[config.mk]
export PLATFORM = ihp-sg13g2
export DESIGN_NAME = if_prefetch_buffer
export DESIGN_NICKNAME = d
export VERILOG_FILES = /design/src/rtl/riscv_defines.sv /design/src/rtl/prefetch_fifo.sv /design/src/rtl/if_prefetch_buffer.sv
export SDC_FILE = /design/constraint.sdc
export NUM_CORES = 1
export LEC_CHECK = 0
export BUFFER_PORTS_ARGS = -buffer_cell sg13g2_buf_2
export CORE_MARGIN = 35
export CORE_UTILIZATION = 55
export CTS_CLUSTER_DIAMETER = 80
export DETAILED_ROUTE_END_ITERATION = 16
export GPL_ROUTABILITY_DRIVEN = 1
export PLACE_DENSITY = 0.77
export SLEW_MARGIN = 10
export SYNTH_ARGS = -nofsm -noshare
export SYNTH_HDL_FRONTEND = slang
export SYNTH_SLANG_ARGS = --single-unit
[constraint.sdc]
create_clock -name clk -period 2.5 [get_ports clk]
set_input_delay 0.125 -clock clk [delete_from_list [all_inputs] [get_ports clk]]
set_output_delay 0.125 -clock clk [all_outputs]
set_load 0.01 [all_outputs]
[src/rtl/riscv_defines.sv]
// riscv_defines: shared types and constants for the instruction prefetch buffer.
package riscv_defines;
    localparam int                    WORD_WIDTH = 32;
    localparam logic [WORD_WIDTH-1:0] PC_INCR    = 32'd4;

    typedef enum logic [1:0] {BOOT, RUN, HOLD} prefetch_state_e;

    typedef struct packed {
        logic [WORD_WIDTH-1:0] addr;
        logic [WORD_WIDTH-1:0] data;
    } fetch_entry_t;
endpackage

[src/rtl/prefetch_fifo.sv]
// prefetch_fifo: DEPTH-entry queue of {addr,data} with flush; head is read straight from storage.
module prefetch_fifo
    import riscv_defines::*;
#(
    parameter int DEPTH = 4
) (
    input  logic                     clk,
    input  logic                     rst_n,
    input  logic                     flush_i,
    input  logic                     push_i,
    input  logic                     pop_i,
    input  fetch_entry_t             entry_i,
    output fetch_entry_t             entry_o,
    output logic [$clog2(DEPTH):0]   count_o,
    output logic                     full_o,
    output logic                     empty_o
);
    localparam int AW = $clog2(DEPTH);
    localparam int CW = AW + 1;

    fetch_entry_t   mem_q [DEPTH];
    logic [AW-1:0]  rd_q, wr_q;
    logic [CW-1:0]  cnt_q;

    assign entry_o = mem_q[rd_q];
    assign count_o = cnt_q;
    assign full_o  = cnt_q == CW'(DEPTH);
    assign empty_o = cnt_q == '0;

    always_ff @(posedge clk or negedge rst_n) begin
        if (!rst_n) begin
            mem_q <= '{default: '0};
            rd_q  <= '0;
            wr_q  <= '0;
            cnt_q <= '0;
        end else if (flush_i) begin
            rd_q  <= '0;
            wr_q  <= '0;
            cnt_q <= '0;
        end else begin
            if (push_i) begin
                mem_q[wr_q] <= entry_i;
                wr_q        <= wr_q + AW'(1);
            end
            if (pop_i) rd_q <= rd_q + AW'(1);
            cnt_q <= cnt_q + CW'(push_i) - CW'(pop_i);
        end
    end
endmodule

[src/rtl/if_prefetch_buffer.sv]
// if_prefetch_buffer: fetches instruction words ahead of the core into a FIFO; branches flush and discard old-path responses.
// Define PREFETCH_BYPASS_EN to forward a response combinationally when the queue is empty and the consumer is ready.
module if_prefetch_buffer
    import riscv_defines::*;
#(
    parameter int DEPTH           = 4,
    parameter int MAX_OUTSTANDING = 2
) (
    input  logic                  clk,
    input  logic                  rst_n,
    input  logic                  fetch_en_i,
    input  logic [WORD_WIDTH-1:0] pc_start_address_i,
    input  logic                  branch_i,
    input  logic [WORD_WIDTH-1:0] branch_addr_i,
    output logic                  mem_req_o,
    output logic [WORD_WIDTH-1:0] mem_addr_o,
    input  logic                  mem_gnt_i,
    input  logic                  mem_rvalid_i,
    input  logic [WORD_WIDTH-1:0] mem_rdata_i,
    output logic                  instr_valid_o,
    output logic [WORD_WIDTH-1:0] instr_rdata_o,
    output logic [WORD_WIDTH-1:0] instr_addr_o,
    input  logic                  instr_ready_i
);
    localparam int CW = $clog2(DEPTH) + 1;

    prefetch_state_e       state_q, state_d;
    logic [WORD_WIDTH-1:0] fetch_addr_q, fetch_addr_d, mem_addr_q, mem_addr_d;
    logic                  mem_req_q, mem_req_d, stale_q, stale_d;
    logic [1:0]            outst_q, outst_d, discard_q, discard_d, live_d;
    logic [WORD_WIDTH-1:0] aq_q [3];
    logic [WORD_WIDTH-1:0] aq_d [3];
    logic                  gnt, rv, flush, push, pop, bypass, fifo_full, fifo_empty;
    logic [CW-1:0]         fifo_count, count_d;
    fetch_entry_t          head;

    assign gnt   = mem_req_q && mem_gnt_i;
    assign rv    = mem_rvalid_i && outst_q != '0;
    assign flush = branch_i && state_q != BOOT;
`ifdef PREFETCH_BYPASS_EN
    assign bypass = rv && fifo_empty && discard_q == '0 && instr_ready_i && !flush;
`else
    assign bypass = 1'b0;
`endif
    assign push          = rv && discard_q == '0 && !flush && !bypass;
    assign pop           = !fifo_empty && instr_ready_i && !flush;
    assign mem_req_o     = mem_req_q;
    assign mem_addr_o    = mem_addr_q;
    assign instr_valid_o = !fifo_empty || bypass;
    assign instr_rdata_o = bypass ? mem_rdata_i : head.data;
    assign instr_addr_o  = bypass ? aq_q[0] : head.addr;

    prefetch_fifo #(.DEPTH(DEPTH)) u_fifo (
        .clk     (clk),
        .rst_n   (rst_n),
        .flush_i (flush),
        .push_i  (push),
        .pop_i   (pop),
        .entry_i ({aq_q[0], mem_rdata_i}),
        .entry_o (head),
        .count_o (fifo_count),
        .full_o  (fifo_full),
        .empty_o (fifo_empty)
    );

    // A request still waiting for gnt at a branch is stale: its grant adds to the discard count, not to fetch_addr.
    always_comb begin
        outst_d   = outst_q + 2'(gnt) - 2'(rv);
        count_d   = flush ? '0 : fifo_count + CW'(push) - CW'(pop);
        discard_d = flush ? outst_d : discard_q - 2'(rv && discard_q != '0) + 2'(gnt && stale_q);
        stale_d   = flush ? mem_req_q && !mem_gnt_i : stale_q && !gnt;
        live_d    = outst_d - discard_d;
        for (int i = 0; i < 2; i++) aq_d[i] = rv ? aq_q[i+1] : aq_q[i];
        aq_d[2] = rv ? '0 : aq_q[2];
        if (gnt) aq_d[outst_q - 2'(rv)] = mem_addr_q;
        state_d      = state_q;
        fetch_addr_d = fetch_addr_q;
        if (state_q == BOOT) begin
            state_d      = fetch_en_i ? RUN : BOOT;
            fetch_addr_d = fetch_en_i ? pc_start_address_i : fetch_addr_q;
        end else begin
            if (gnt && !stale_q) fetch_addr_d = fetch_addr_q + PC_INCR;
            if (flush) fetch_addr_d = branch_addr_i & ~32'h3;
            if (state_q == RUN && !fetch_en_i && !mem_req_q) state_d = HOLD;
            if (state_q == HOLD && fetch_en_i) state_d = RUN;
        end
        mem_req_d  = mem_req_q && !mem_gnt_i;
        mem_addr_d = mem_addr_q;
        if (!mem_req_d && state_d == RUN && fetch_en_i && int'(outst_d) < MAX_OUTSTANDING &&
            int'(count_d) + int'(live_d) < DEPTH) begin
            mem_req_d  = 1'b1;
            mem_addr_d = fetch_addr_d;
        end
    end

    always_ff @(posedge clk or negedge rst_n) begin
        if (!rst_n) begin
            state_q      <= BOOT;
            fetch_addr_q <= '0;
            mem_addr_q   <= '0;
            mem_req_q    <= 1'b0;
            stale_q      <= 1'b0;
            outst_q      <= '0;
            discard_q    <= '0;
            aq_q         <= '{default: '0};
        end else begin
            state_q      <= state_d;
            fetch_addr_q <= fetch_addr_d;
            mem_addr_q   <= mem_addr_d;
            mem_req_q    <= mem_req_d;
            stale_q      <= stale_d;
            outst_q      <= outst_d;
            discard_q    <= discard_d;
            aq_q         <= aq_d;
        end
    end

    assert property (@(posedge clk) disable iff (!rst_n) mem_rvalid_i |-> outst_q != '0);
    assert property (@(posedge clk) disable iff (!rst_n) push |-> !fifo_full || pop);
endmodule

* Word-level counts from Yosys, hierarchy flattened
Cells that the tools add are included.
** Word-level totals
- Bits in registers :: 431
- Input port bits :: 103
- Output and inout port bits :: 98
- Word-level logic and storage cells :: 114
** Cells by class
- Add/subtract/negate cells :: 12
- Magnitude comparators :: 7
- Equal/unequal tests :: 3
- Muxes and demuxes :: 29
- Bitwise operators :: 4
- Reduce and logical (&&, ||, !) cells :: 38
** Operators with widths (number)
- 256-bit bitwise mux :: 1
- 32-bit two-way mux :: 8
- 64-bit two-way mux :: 3
- 64-bit binary-select mux with 2-bit select :: 1
- 64-bit demux with 2-bit select :: 1
- 96-bit bitwise mux :: 1
- 96-bit two-way mux :: 1
- 32-bit demux with 2-bit select :: 1
- 32-bit by 3-bit adder with 32-bit output (second input constant) :: 1
- 1-bit logical AND :: 21
- 2-bit two-way mux :: 8
- 2-bit nonzero test :: 5
- 3-bit greater-or-equal comparator (second input constant) :: 3
- 2-bit NOT with 3-bit output :: 3
- 1-bit logical NOT :: 8
- 3-bit by 1-bit < comparator with 1-bit output (second input constant) :: 2
- 2-bit by 1-bit subtractor with 2-bit output :: 3
- 2-bit by 1-bit adder with 2-bit output :: 2
- 2-bit by 1-bit adder with 2-bit output (second input constant) :: 2
- 3-bit by 2-bit adder with 4-bit output :: 1
- 2-bit by 1-bit == test with 1-bit output (second input constant) :: 2
- 2-bit logical NOT :: 2
- 4-bit by 3-bit < comparator with 1-bit output (second input constant) :: 1
- 3-bit by 1-bit adder with 3-bit output :: 1
- 9 further kinds :: 11

* Longest topological paths before layout
Gate-level depths: netlist of run 1.
- Depth in word-level cells :: 12
- Gate-level depth with buffers :: 14
- Depth with buffers taken out :: 8

* Cells and area by module
Synthesis of run 1 repeated with hierarchy kept, for this count alone.
** Second synthesis, totals
- Cell total of the unflattened synthesis :: 1494
- Area, all modules :: 37772.1 um^2
** Modules (own cells, without submodules)
- prefetch_fifo :: instances 1, cells each 664, area an instance 21734.7 um^2
- if_prefetch_buffer :: instances 1, cells each 830, area an instance 16037.5 um^2

* Worst setup path before layout of run 1
Ideal clock, no wire load.
- Path kind :: reg-to-reg
- Start :: register mem_req_q, in the netlist mem_req_o
- End :: register mem_addr_q[0], in the netlist mem_addr_o[0]
- Setup time :: 118 ps
- Arrival :: 1611 ps
- Required time :: 2382 ps
- Setup slack :: 771 ps
- Cell stages (with the launch flop) :: 14
- Path buffers :: 5
- Clock period less this slack :: 1729 ps
- Cell sequence :: dfrbpq_1 -> buf_16 -> and3_1 -> buf_1 -> o21ai_1 -> a221oi_1 -> buf_1 -> xor2_1 -> o21ai_1 -> a21oi_1 -> or4_1 -> buf_8 -> buf_8 -> mux2_1
** Between the ends
- Word-level cells in the longest chain between the ends :: 10
- Elaborated cells between the ends (all ways) :: 26
- Classes of those cells :: 5 x add/sub; 2 x order compare; 1 x eq/ne; 7 x mux; 11 x reduce/logical
** Ends and longest elaborated chain
- start, declared :: line if_prefetch_buffer.sv:29 : logic mem_req_q, mem_req_d, stale_q, stale_d;
- start signal, assigned :: line if_prefetch_buffer.sv:110 : mem_req_q <= mem_req_d;
- branches (longest 10 deep; another with 3-bit by 2-bit adder with 4-bit output)
- end signal, assigned :: line if_prefetch_buffer.sv:109 : mem_addr_q <= mem_addr_d;
- end, declared :: line if_prefetch_buffer.sv:28 : logic [WORD_WIDTH-1:0] fetch_addr_q, fetch_addr_d, mem_addr_q, mem_addr_d;
Several ways; the timed one is not identified.
A chain may end at the register's enable or synchronous reset.

* Worst setup path in the final report of run 1
- Start :: register outst_q[0]
- End :: register mem_addr_q[24], in the netlist mem_addr_o[24]
** Between the ends
- Word-level cells in the longest chain between the ends :: 10
- Elaborated cells between the ends (all ways) :: 19
- Classes of those cells :: 8 x add/sub; 2 x order compare; 2 x mux; 7 x reduce/logical
** Ends and longest elaborated chain
- start, declared :: line if_prefetch_buffer.sv:30 : logic [1:0] outst_q, outst_d, discard_q, discard_d, live_d;
- start signal, assigned :: line if_prefetch_buffer.sv:112 : outst_q <= outst_d;
- 2-bit nonzero test :: line if_prefetch_buffer.sv:38 : assign rv = mem_rvalid_i && outst_q != '0;
- 1-bit logical AND :: line if_prefetch_buffer.sv:38
- 1-bit logical AND, on equally long branches :: line if_prefetch_buffer.sv:70, if_prefetch_buffer.sv:45
- 2-bit by 1-bit subtractor with 2-bit output / 1-bit logical AND (equally long branches) :: line if_prefetch_buffer.sv:70, if_prefetch_buffer.sv:45
- 2-bit by 1-bit adder with 2-bit output / 3-bit by 1-bit adder with 3-bit output (equally long branches) :: line if_prefetch_buffer.sv:70, if_prefetch_buffer.sv:69
- 2-bit two-way mux / 3-bit by 1-bit subtractor with 3-bit output (equally long branches) :: line if_prefetch_buffer.sv:70, if_prefetch_buffer.sv:69
- 2-bit subtractor / 3-bit two-way mux (equally long branches) :: line if_prefetch_buffer.sv:72, if_prefetch_buffer.sv:69
- 3-bit by 2-bit adder with 4-bit output :: line if_prefetch_buffer.sv:90 : int'(count_d) + int'(live_d) < DEPTH) begin
- 4-bit by 3-bit < comparator with 1-bit output :: line if_prefetch_buffer.sv:90
- 1-bit logical AND * :: line if_prefetch_buffer.sv:89 : if (!mem_req_d && state_d == RUN && fetch_en_i && int'(outst_d) < MAX_OUTSTANDING &&
Every way passes the cells marked *; elsewhere a longest branch is shown, timed or not.

==> results of run 1 <==
-- sequential cells by signal, indices dropped and copies added, names as in the netlist, 3 cells and up --
| register | count |
|---|---|
| u_fifo.count_o | 3 |
| aq_q | 96 |
| u_fifo.mem_q | 256 |
| fetch_addr_q | 32 |
| mem_addr_o | 32 |
-- through the flow --
stage,hold slack [ps],total power [mW],setup slack (ps),cells
floorplan,222,14.8,771,1572
global placement,275,16.1,281,1829
detailed placement,280,16.3,212,1829
CTS,3.12,21.8,204,1933
global route,20.0,22.4,51.2,1933
finish,33.0,21.7,173,1933
-- worst max-delay path: stages (launching register included) --
cell	delay, ps
dfrbpq_1	270
o21ai_1	190
buf_1	220
and2_1	120
a221oi_1	250
xor2_1	160
o21ai_1	120
a21oi_1	80
or4_1	390
buf_1	230
mux2_1	180
-- power by group --
group | internal [mW] | switching [mW] | total, mW
sequential | 11.7 | 0.822 | 12.5
combinational | 2.10 | 1.53 | 3.63
clock | 3.59 | 1.94 | 5.54
-- cell families after synthesis --
kind of cell	share of synthesized area
AO/OA/AOI/OAI	0.0507
XOR/XNOR	0.0155
buffers and inverters	0.0476
flip-flops	0.577
multiplexers	0.249
AND/OR/NAND/NOR	0.0608
-- metal layers --
metal | wire, µm | track usage | share of wire | up-vias
Metal3 | 32400 | 0.138 | 0.47 | 142
Metal5 | 16 | 0 | 0.00023 | -
Metal1 | - | - | - | 6692
Metal4 | 762 | 0 | 0.011 | 2
Metal2 | 35200 | 0.189 | 0.52 | 6174
-- layout by cell type, fill, tap and decap left out, drive strengths merged --
cell	Yosys	routed
or3	2	2
inv	46	48
nor3	14	14
o21ai	85	85
mux4	64	64
a21o	7	7
nor2b	19	19
a21oi	98	98
buf	169	493
a221oi	6	6
nand2	44	44
nand4	6	6
and4	2	2
nand3	52	52
dlygate4sd3	0	35
a22oi	2	2
xnor2	22	22
and3	11	11
and2	5	5
nor4	2	2
or2	4	4
dfrbpq	431	431
mux2	368	368
nand3b	3	3
or4	2	2
nor2	89	89
xor2	17	17
nand2b	2	2
-- cell type report --
| type | count | area share |
|---|---|---|
| Timing Repair Buffer | 461 | 0.0987 |
| Multi-Input combinational cell | 926 | 0.327 |
| Clock inverter | 2 | 0.000517 |
| Sequential cell | 431 | 0.501 |
| Clock buffer | 67 | 0.0670 |
| Inverter | 46 | 0.00594 |
-- repair_timing --
action / CTS / global route
gates resized for setup: 0 / 0
hold buffers: 35 / 0
endpoints found under the hold margin: 131 / 0
-- final timing paths --
kind / to / slack [ps]
setup / recovery: mem_addr_o[24] / 170
hold / removal: fetch_addr_q[2] / 30
setup reg to reg: mem_addr_o[24] / 170
max in group asynchronous: u_fifo.mem_q[97] / 1520
min in group asynchronous: u_fifo.mem_q[16] / 210
hold reg to reg: aq_q[7] / 290
==> flow_summary_export.csv, run 1 <==
group,metric,value,unit
drt,drtIter0Drc,549,
drt,drt-wirelength-per-cell,35.4,µm
drt,vias_per_cell,6.73,
floorplan,rows,67,
timing,final.setup.tns,0,ps
synthesis,yosys_warnings,1,
layout,antenna_cells,0,
synthesis,avgSynthCellArea,23.3,µm²
worst_setup_path,path_max_fanout,8,
place,port_buffers,198,
synthesis,synth_top_flop_cell,"dfrbpq_1",
global_routing,grt_max_degree,9,
layout,area_growth,15.0,%
global_routing,groute.usage.overall,0.0806,
synthesis,netlist.top_cell.by_area,"dfrbpq_1",
floorplan,ios,201,
synthesis,syn_inst,1572,
synthesis,netlist_area,36600,µm²
floorplan,die-area,108000,µm²
worst_setup_path,ff2ff_path_depth,10,
drt,ant_nets,0,
place,placed_area,38700,µm²
timing,rsz0062_at_grt,"no",
worst_hold_path,hold_path_startpoint,"pc_start_address_i[2]",
floorplan,nWellTaps,0,
layout,final_core_util,0.645,
layout,design_area,42100,µm²
worst_hold_path,holdPathStages,3,
floorplan,start_util,0.561,
floorplan,die_h,328,µm
timing,relSlewSlack,0.759,
timing,drv_slew,0,
power,p_leak,1780,nW
layout,finalNetCount,2034,
synthesis,synth.distinct_cells,34,
place,dp_hpwl,53000,µm
timing,timing.fmax,430,MHz
layout,seqCellArea,21100,µm²
synthesis,synthesis.nets,1675,
clock_network,htreeDepth,3,
worst_hold_path,min_path_type,"in2reg",
worst_setup_path,worst-setup-path-type,"reg2reg",
global_routing,grt_pass1_wl,103000,µm
place,gp_congestion,0.552,
timing,fin_worst_skew,8.32,ps
synthesis,synth_most_common_cell,"dfrbpq_1",
floorplan,die_w,328,µm
timing,drv_fanout,0,
run,maxCapViolCount,0,
clock_network,cts_setup_buffers,0,
clock_network,clock_path_buffers,3,
clock_network,numCtsBuffers,65,
drt,route.detailed.drc,0,
drt,wirelength,68400,µm
synthesis,ys_seq_area_frac,0.577,
drt,vias,13010,
status,status,"completed",
synthesis,synthTopCellsByArea,"dfrbpq_1, mux2_1, mux4_1",
floorplan,core,65300,µm²
timing,hold_viol,0,
global_routing,first_global_vias,14047,
clock_network,cts_num_sinks,431,
timing,fin_crit_sh,0.931,
worst_setup_path,timing.rr.start,"outst_q[0]",
synthesis,synth_seq_cells,431,
timing,period_minus_slack,2330,ps
synthesis,yosysTopAreaCellShare,0.577,
power,vdd_drop_max,5.99,mV
worst_setup_path,crit_path_end_kind,"flip-flop",
worst_setup_path,crit_required,2710,ps
global_routing,gr-total-overflow,0,
power,powerDensity,515,nW/µm²
synthesis,synth_common_cells,"dfrbpq_1, mux2_1, buf_1",
drt,drtPass1Iterations,4,
clock_network,cts_tree,"built",
layout,multi_input_area,13800,µm²
layout,fill_cells,2860,
timing,setup_viol,0,
layout,drive_gt1_frac,0.159,
clock_network,clock_latency,330,ps
global_routing,antenna_found_initial,0,
worst_setup_path,critPathArrivalTime,2540,ps
worst_setup_path,setup.worst_path.start,"outst_q[0]",
worst_setup_path,crit_path_start_kind,"flip-flop",
clock_network,root_buffer,"buf_8",
timing,worst_pin_slew,605,ps
clock_network,path_clk_slew,30,ps
Power figures use the tool's default switching activity.
==> inputs of run 2 (changes only) <==
--- a/config.mk
+++ b/config.mk
@@ -7,11 +7,10 @@
 export LEC_CHECK = 0
 export BUFFER_PORTS_ARGS = -buffer_cell sg13g2_buf_2
 export CORE_MARGIN = 35
-export CORE_UTILIZATION = 55
+export CORE_UTILIZATION = 41
 export CTS_CLUSTER_DIAMETER = 80
 export DETAILED_ROUTE_END_ITERATION = 16
 export GPL_ROUTABILITY_DRIVEN = 1
-export PLACE_DENSITY = 0.77
 export SLEW_MARGIN = 10
 export SYNTH_ARGS = -nofsm -noshare
 export SYNTH_HDL_FRONTEND = slang
==> run 2 against run 1 <==
Maximum frequency grew 4.4%. Clock-buffer cell count grew 1. Sequential cell count is the same. Sequential share of layout area grew 0.22 points. Final cell count shrank 1.0%. Critical path depth is the same. Hold slack gained 26 ps. Die area grew 26%. Clock skew grew 2.6 ps.
==> flow_summary_export.csv, run 2 (same netlist as run 1, synthesis figures left out) <==
group,metric,value,unit
clock_network,htreeDepth,3,
layout,top_register,"u_fifo.mem_q",
power,powerDensity,525,nW/µm²
drt,drtPass1Iterations,4,
worst_setup_path,worst-setup-path-type,"reg2reg",
power,p_sw_frac,0.196,
timing,timing.fmax,448,MHz
drt,drtIter0Drc,421,
global_routing,groute.usage.overall,0.0658,
timing,whs,58.7,ps
timing,hold_viol,0,
drt,dr_wl_metal3,34700,µm
global_routing,antenna_found_initial,0,
floorplan,core,88000,µm²
worst_setup_path,path_max_fanout,8,
layout,largestRegisters,"u_fifo.mem_q: 256 flops, aq_q: 96 flops",
run,maxCapViolCount,0,
timing,worst_pin_slew,430,ps
drt,ant_nets,0,
drt,vias,12703,
power,vdd_drop_max,7.27,mV
layout,antenna_cells,0,
clock_network,cts_setup_buffers,0,
timing,period_minus_slack,2230,ps
timing,relSlewSlack,0.828,
floorplan,nWellTaps,0,
clock_network,numCtsBuffers,65,
power,power.internal,17.7,mW
floorplan,ios,201,
clock_network,clock_latency,290,ps
timing,fin_worst_skew,10.9,ps
drt,wl_metal2,34400,µm
global_routing,gr-total-overflow,0,
place,port_buffers,198,
floorplan,start_util,0.416,
worst_setup_path,crit_required,2660,ps
layout,final_cell_mix,"dfrbpq_1, mux2_1, buf_2, buf_1, a21oi_1",
clock_network,path_clk_slew,20,ps
drt,wirelength,70000,µm
worst_setup_path,crit_path_end_kind,"flip-flop",
floorplan,die_w,369,µm
power,seqPwrFrac,0.571,
timing,setup_viol,0,
floorplan,rows,78,
clock_network,cts_tree,"built",
clock_network,root_buffer,"buf_16",
place,placed_area,38700,µm²
timing,rsz0062_at_grt,"no",
clock_network,clock_path_buffers,3,
timing,final.setup.tns,0,ps
layout,design_area,41900,µm²
timing,fin_crit_sh,0.892,
layout,drive_gt1_frac,0.157,
place,gp_congestion,0.563,
worst_hold_path,hold_path_startpoint,"mem_rdata_i[22]",
global_routing,first_global_vias,14304,
clock_network,cts_num_sinks,431,
worst_setup_path,timing.rr.start,"outst_q[0]",
power,combPwrFrac,0.162,
power,clockPowerShare,0.268,
power,p_leak,3190,nW
timing,drv_slew,0,
floorplan,die-area,136000,µm²
place,dp_hpwl,54700,µm
layout,largest_register_ffs,256,
worst_setup_path,crit_path_start_kind,"flip-flop",
worst_hold_path,min_path_type,"in2reg",
global_routing,grt_pass1_wl,106000,µm
drt,drt-wirelength-per-cell,36.6,µm
layout,area_growth,14.5,%
worst_setup_path,setup.worst_path.start,"outst_q[0]",
layout,fill_cells,4757,
clock_network,cts_resized,0,
status,status,"completed",
floorplan,die_h,369,µm
drt,route.detailed.drc,0,
global_routing,grt_max_degree,9,
clock_network,postCtsHoldBufs,11,
power,p_sw,4.31,mW
drt,dr_wl_metal4,869,µm
drt,vias_per_cell,6.64,
timing,drv_fanout,0,
layout,finalNetCount,2012,
layout,final_core_util,0.477,
worst_setup_path,critPathArrivalTime,2390,ps
layout,layout_commonest_cell,"dfrbpq_1",
run 2: cell count changes in the layout (fill, tap and decap cells not counted), sizes merged:
cell and delta:
buf +1, dlygate4sd3 -22, inv +1
run 2: cell type report:
cell class	count	area (µm²)	area share
clock buffers	68	3040	0.0725
clock inverters	3	20.0	0.000476
inverters	46	250	0.00597
multi-input cells	926	13800	0.328
flip-flops and latches	431	21100	0.503
repair buffers	439	3750	0.0895
run 2: final timing paths:
path                                      to  slack, ps  cells past startpoint
setup / recovery              mem_addr_o[31]        270                     10
hold / removal              u_fifo.mem_q[22]         60                      2
setup reg to reg              mem_addr_o[31]        270                     10
hold reg to reg                      aq_q[4]        290                      2
max in group asynchronous  u_fifo.mem_q[251]       1460                      5
min in group asynchronous           aq_q[40]        310                      2
run 2: stage by stage:
step / setup slack [ps] / total power [mW] / instances
after floorplan: 771 / 14.8 / 1572
after global placement: 331 / 16.2 / 1829
after detailed placement: 275 / 16.3 / 1829
after CTS: 268 / 22.2 / 1911
after global routing: 115 / 22.9 / 1913
final: 270 / 22.0 / 1913
run 2: worst max-delay path: stages, from the launching register on:
cell and delay, ps:
dfrbpq_1 270, o21ai_1 210, buf_1 170, nor4_2 210
nand3b_1 130, nand3_1 170, o21ai_1 130, a21oi_1 80
or4_1 360, buf_1 220, mux2_1 160
run 2: per-layer routing:
metal / track usage / part of all wire
Metal3: 0.118 / 0.50
Metal2: 0.147 / 0.49
Metal4: 0 / 0.012
Metal5: 0 / 0
run 2: power by group through the flow:
stage	Combinational (mW)	Sequential, mW	Clock [mW]
after floorplan	2.59	12.2	0
after global placement	3.55	12.6	0
after detailed placement	3.61	12.7	0
after CTS	3.65	12.6	5.97
after global routing	3.91	12.7	6.22
final	3.56	12.6	5.90
==> inputs of run 3 (changes only) <==
--- a/config.mk
+++ b/config.mk
@@ -8,9 +8,11 @@
 export BUFFER_PORTS_ARGS = -buffer_cell sg13g2_buf_2
 export CORE_MARGIN = 35
 export CORE_UTILIZATION = 41
+export CTS_BUF_LIST = sg13g2_buf_4 sg13g2_buf_8
 export CTS_CLUSTER_DIAMETER = 80
 export DETAILED_ROUTE_END_ITERATION = 16
 export GPL_ROUTABILITY_DRIVEN = 1
+export RECOVER_POWER = 25
 export SLEW_MARGIN = 10
 export SYNTH_ARGS = -nofsm -noshare
 export SYNTH_HDL_FRONTEND = slang
==> run 3 against run 2 <==
Non-clock buffer count rose by 22. Critical path depth unchanged. Via count grew 1.2%. Register-to-register slack is essentially flat. Sequential cell count stayed put.
==> flow_summary_export.csv, run 3 (same netlist as run 1, synthesis figures left out) <==
group,metric,value,unit
global_routing,antenna_found_initial,0,
drt,route.detailed.drc,0,
floorplan,ios,201,
drt,vias_per_cell,6.64,
clock_network,cts_resized,0,
layout,largestRegisters,"u_fifo.mem_q: 256 flops, aq_q: 96 flops",
layout,antenna_cells,0,
timing,setup_ws,266,ps
floorplan,core,88000,µm²
timing,rsz0062_at_grt,"no",
drt,drtPass1Iterations,4,
layout,design_area,40900,µm²
timing,drv_fanout,0,
timing,fin_worst_skew,8.20,ps
run,maxCapViolCount,0,
layout,largest_register_ffs,256,
clock_network,htreeDepth,3,
global_routing,first_global_vias,14444,
timing,drv_slew,0,
place,pre_cts_slack,275,ps
place,placed_area,38700,µm²
clock_network,cts_tree,"built",
floorplan,start_util,0.416,
place,dpl.cell_count,1829,
place,port_buffers,198,
power,powerDensity,485,nW/µm²
global_routing,grt_max_degree,9,
layout,finalNetCount,2034,
drt,wirelength,70000,µm
global_routing,gr-total-overflow,0,
floorplan,die_w,369,µm
power,p_leak,3210,nW
layout,area_growth,11.5,%
worst_hold_path,min_path_type,"in2reg",
timing,timing.fmax,448,MHz
clock_network,numCtsBuffers,65,
drt,vias,12856,
drt,drtIter0Drc,406,
power,vdd_drop_max,5.26,mV
global_routing,grt_pass1_wl,107000,µm
drt,wl_metal2,34600,µm
clock_network,path_clk_slew,30,ps
timing,hold_viol,0,
clock_network,root_buffer,"buf_8",
timing,final.setup.tns,0,ps
worst_setup_path,worst-setup-path-type,"reg2reg",
clock_network,cts_num_sinks,431,
layout,fin_cells,1935,
layout,drive_gt1_frac,0.152,
timing,relSlewSlack,0.827,
floorplan,rows,78,
place,gp_congestion,0.563,
clock_network,clock_path_buffers,3,
global_routing,groute.usage.overall,0.0657,
clock_network,cts_setup_buffers,0,
place,dp_hpwl,54700,µm
floorplan,die_h,369,µm
status,status,"completed",
drt,drt-wirelength-per-cell,36.2,µm
clock_network,clock_latency,320,ps
worst_setup_path,crit_required,2700,ps
worst_setup_path,crit_path_start_kind,"flip-flop",
worst_setup_path,critPathArrivalTime,2430,ps
drt,ant_nets,0,
timing,fin_crit_sh,0.893,
layout,layout_commonest_cell,"dfrbpq_1",
layout,top_register,"u_fifo.mem_q",
worst_setup_path,crit_path_end_kind,"flip-flop",
drt,dr_wl_metal4,727,µm
clock_network,postCtsHoldBufs,33,
timing,worst_pin_slew,433,ps
worst_setup_path,path_max_fanout,8,
drt,dr_wl_metal3,34700,µm
layout,final_cell_mix,"dfrbpq_1, mux2_1, buf_2, buf_1, a21oi_1",
timing,setup_viol,0,
floorplan,die-area,136000,µm²
floorplan,nWellTaps,0,
timing,period_minus_slack,2230,ps
-- run 3: final cells by class --
cell class,instances,area [µm²]
clock inverter,4,38.1
inverter,46,250
sequential,431,21100
clock buffer,67,1580
multi-input combinational,926,13800
fill,4874,47200
timing repair buffer,461,4100
-- run 3: power breakdown --
part / total (mW) / switching (mW) / internal [mW]
sequential: 12.5 / 0.830 / 11.7
clock: 3.68 / 1.69 / 1.98
combinational: 3.58 / 1.49 / 2.09
-- run 3: layer usage --
layer	share of wire	GRT usage	up-vias
Metal2	0.49	0.146	6038
Metal5	0.000043	0	-
Metal4	0.010	0.0000913	2
Metal3	0.50	0.119	132
Metal1	-	-	6684
-- run 3: final timing paths --
| kind | startpoint | end | slack [ps] | cells past startpoint |
|---|---|---|---|---|
| min reg2reg | aq_q[4] | aq_q[4] | 290 | 2 |
| max reg2reg | outst_q[0] | mem_addr_o[2] | 270 | 10 |
| min in group asynchronous | rst_n | aq_q[40] | 390 | 2 |
| min | branch_addr_i[27] | fetch_addr_q[27] | 40 | 3 |
| max | outst_q[0] | mem_addr_o[2] | 270 | 10 |
| max in group asynchronous | rst_n | u_fifo.mem_q[153] | 1250 | 5 |
-- run 3: through the flow --
step / utilization / hold slack, ps / power (mW)
6_report: 0.464 / 44.9 / 19.8
5_1_grt: 0.464 / 3.97 / 20.6
4_1_cts: 0.464 / 0.120 / 20.0
3_5_place_dp: 0.439 / 279 / 16.3
3_3_place_gp: 0.439 / 275 / 16.2
2_1_floorplan: - / 222 / 14.8
-- run 3: worst max-delay path, stage by stage (launching register included) --
cell	delay [ps]
dfrbpq_1	270
o21ai_1	210
buf_1	170
nor4_2	210
nand3b_1	130
nand3_1	170
o21ai_1	130
a21oi_1	80
or4_1	360
buf_1	220
mux2_1	160
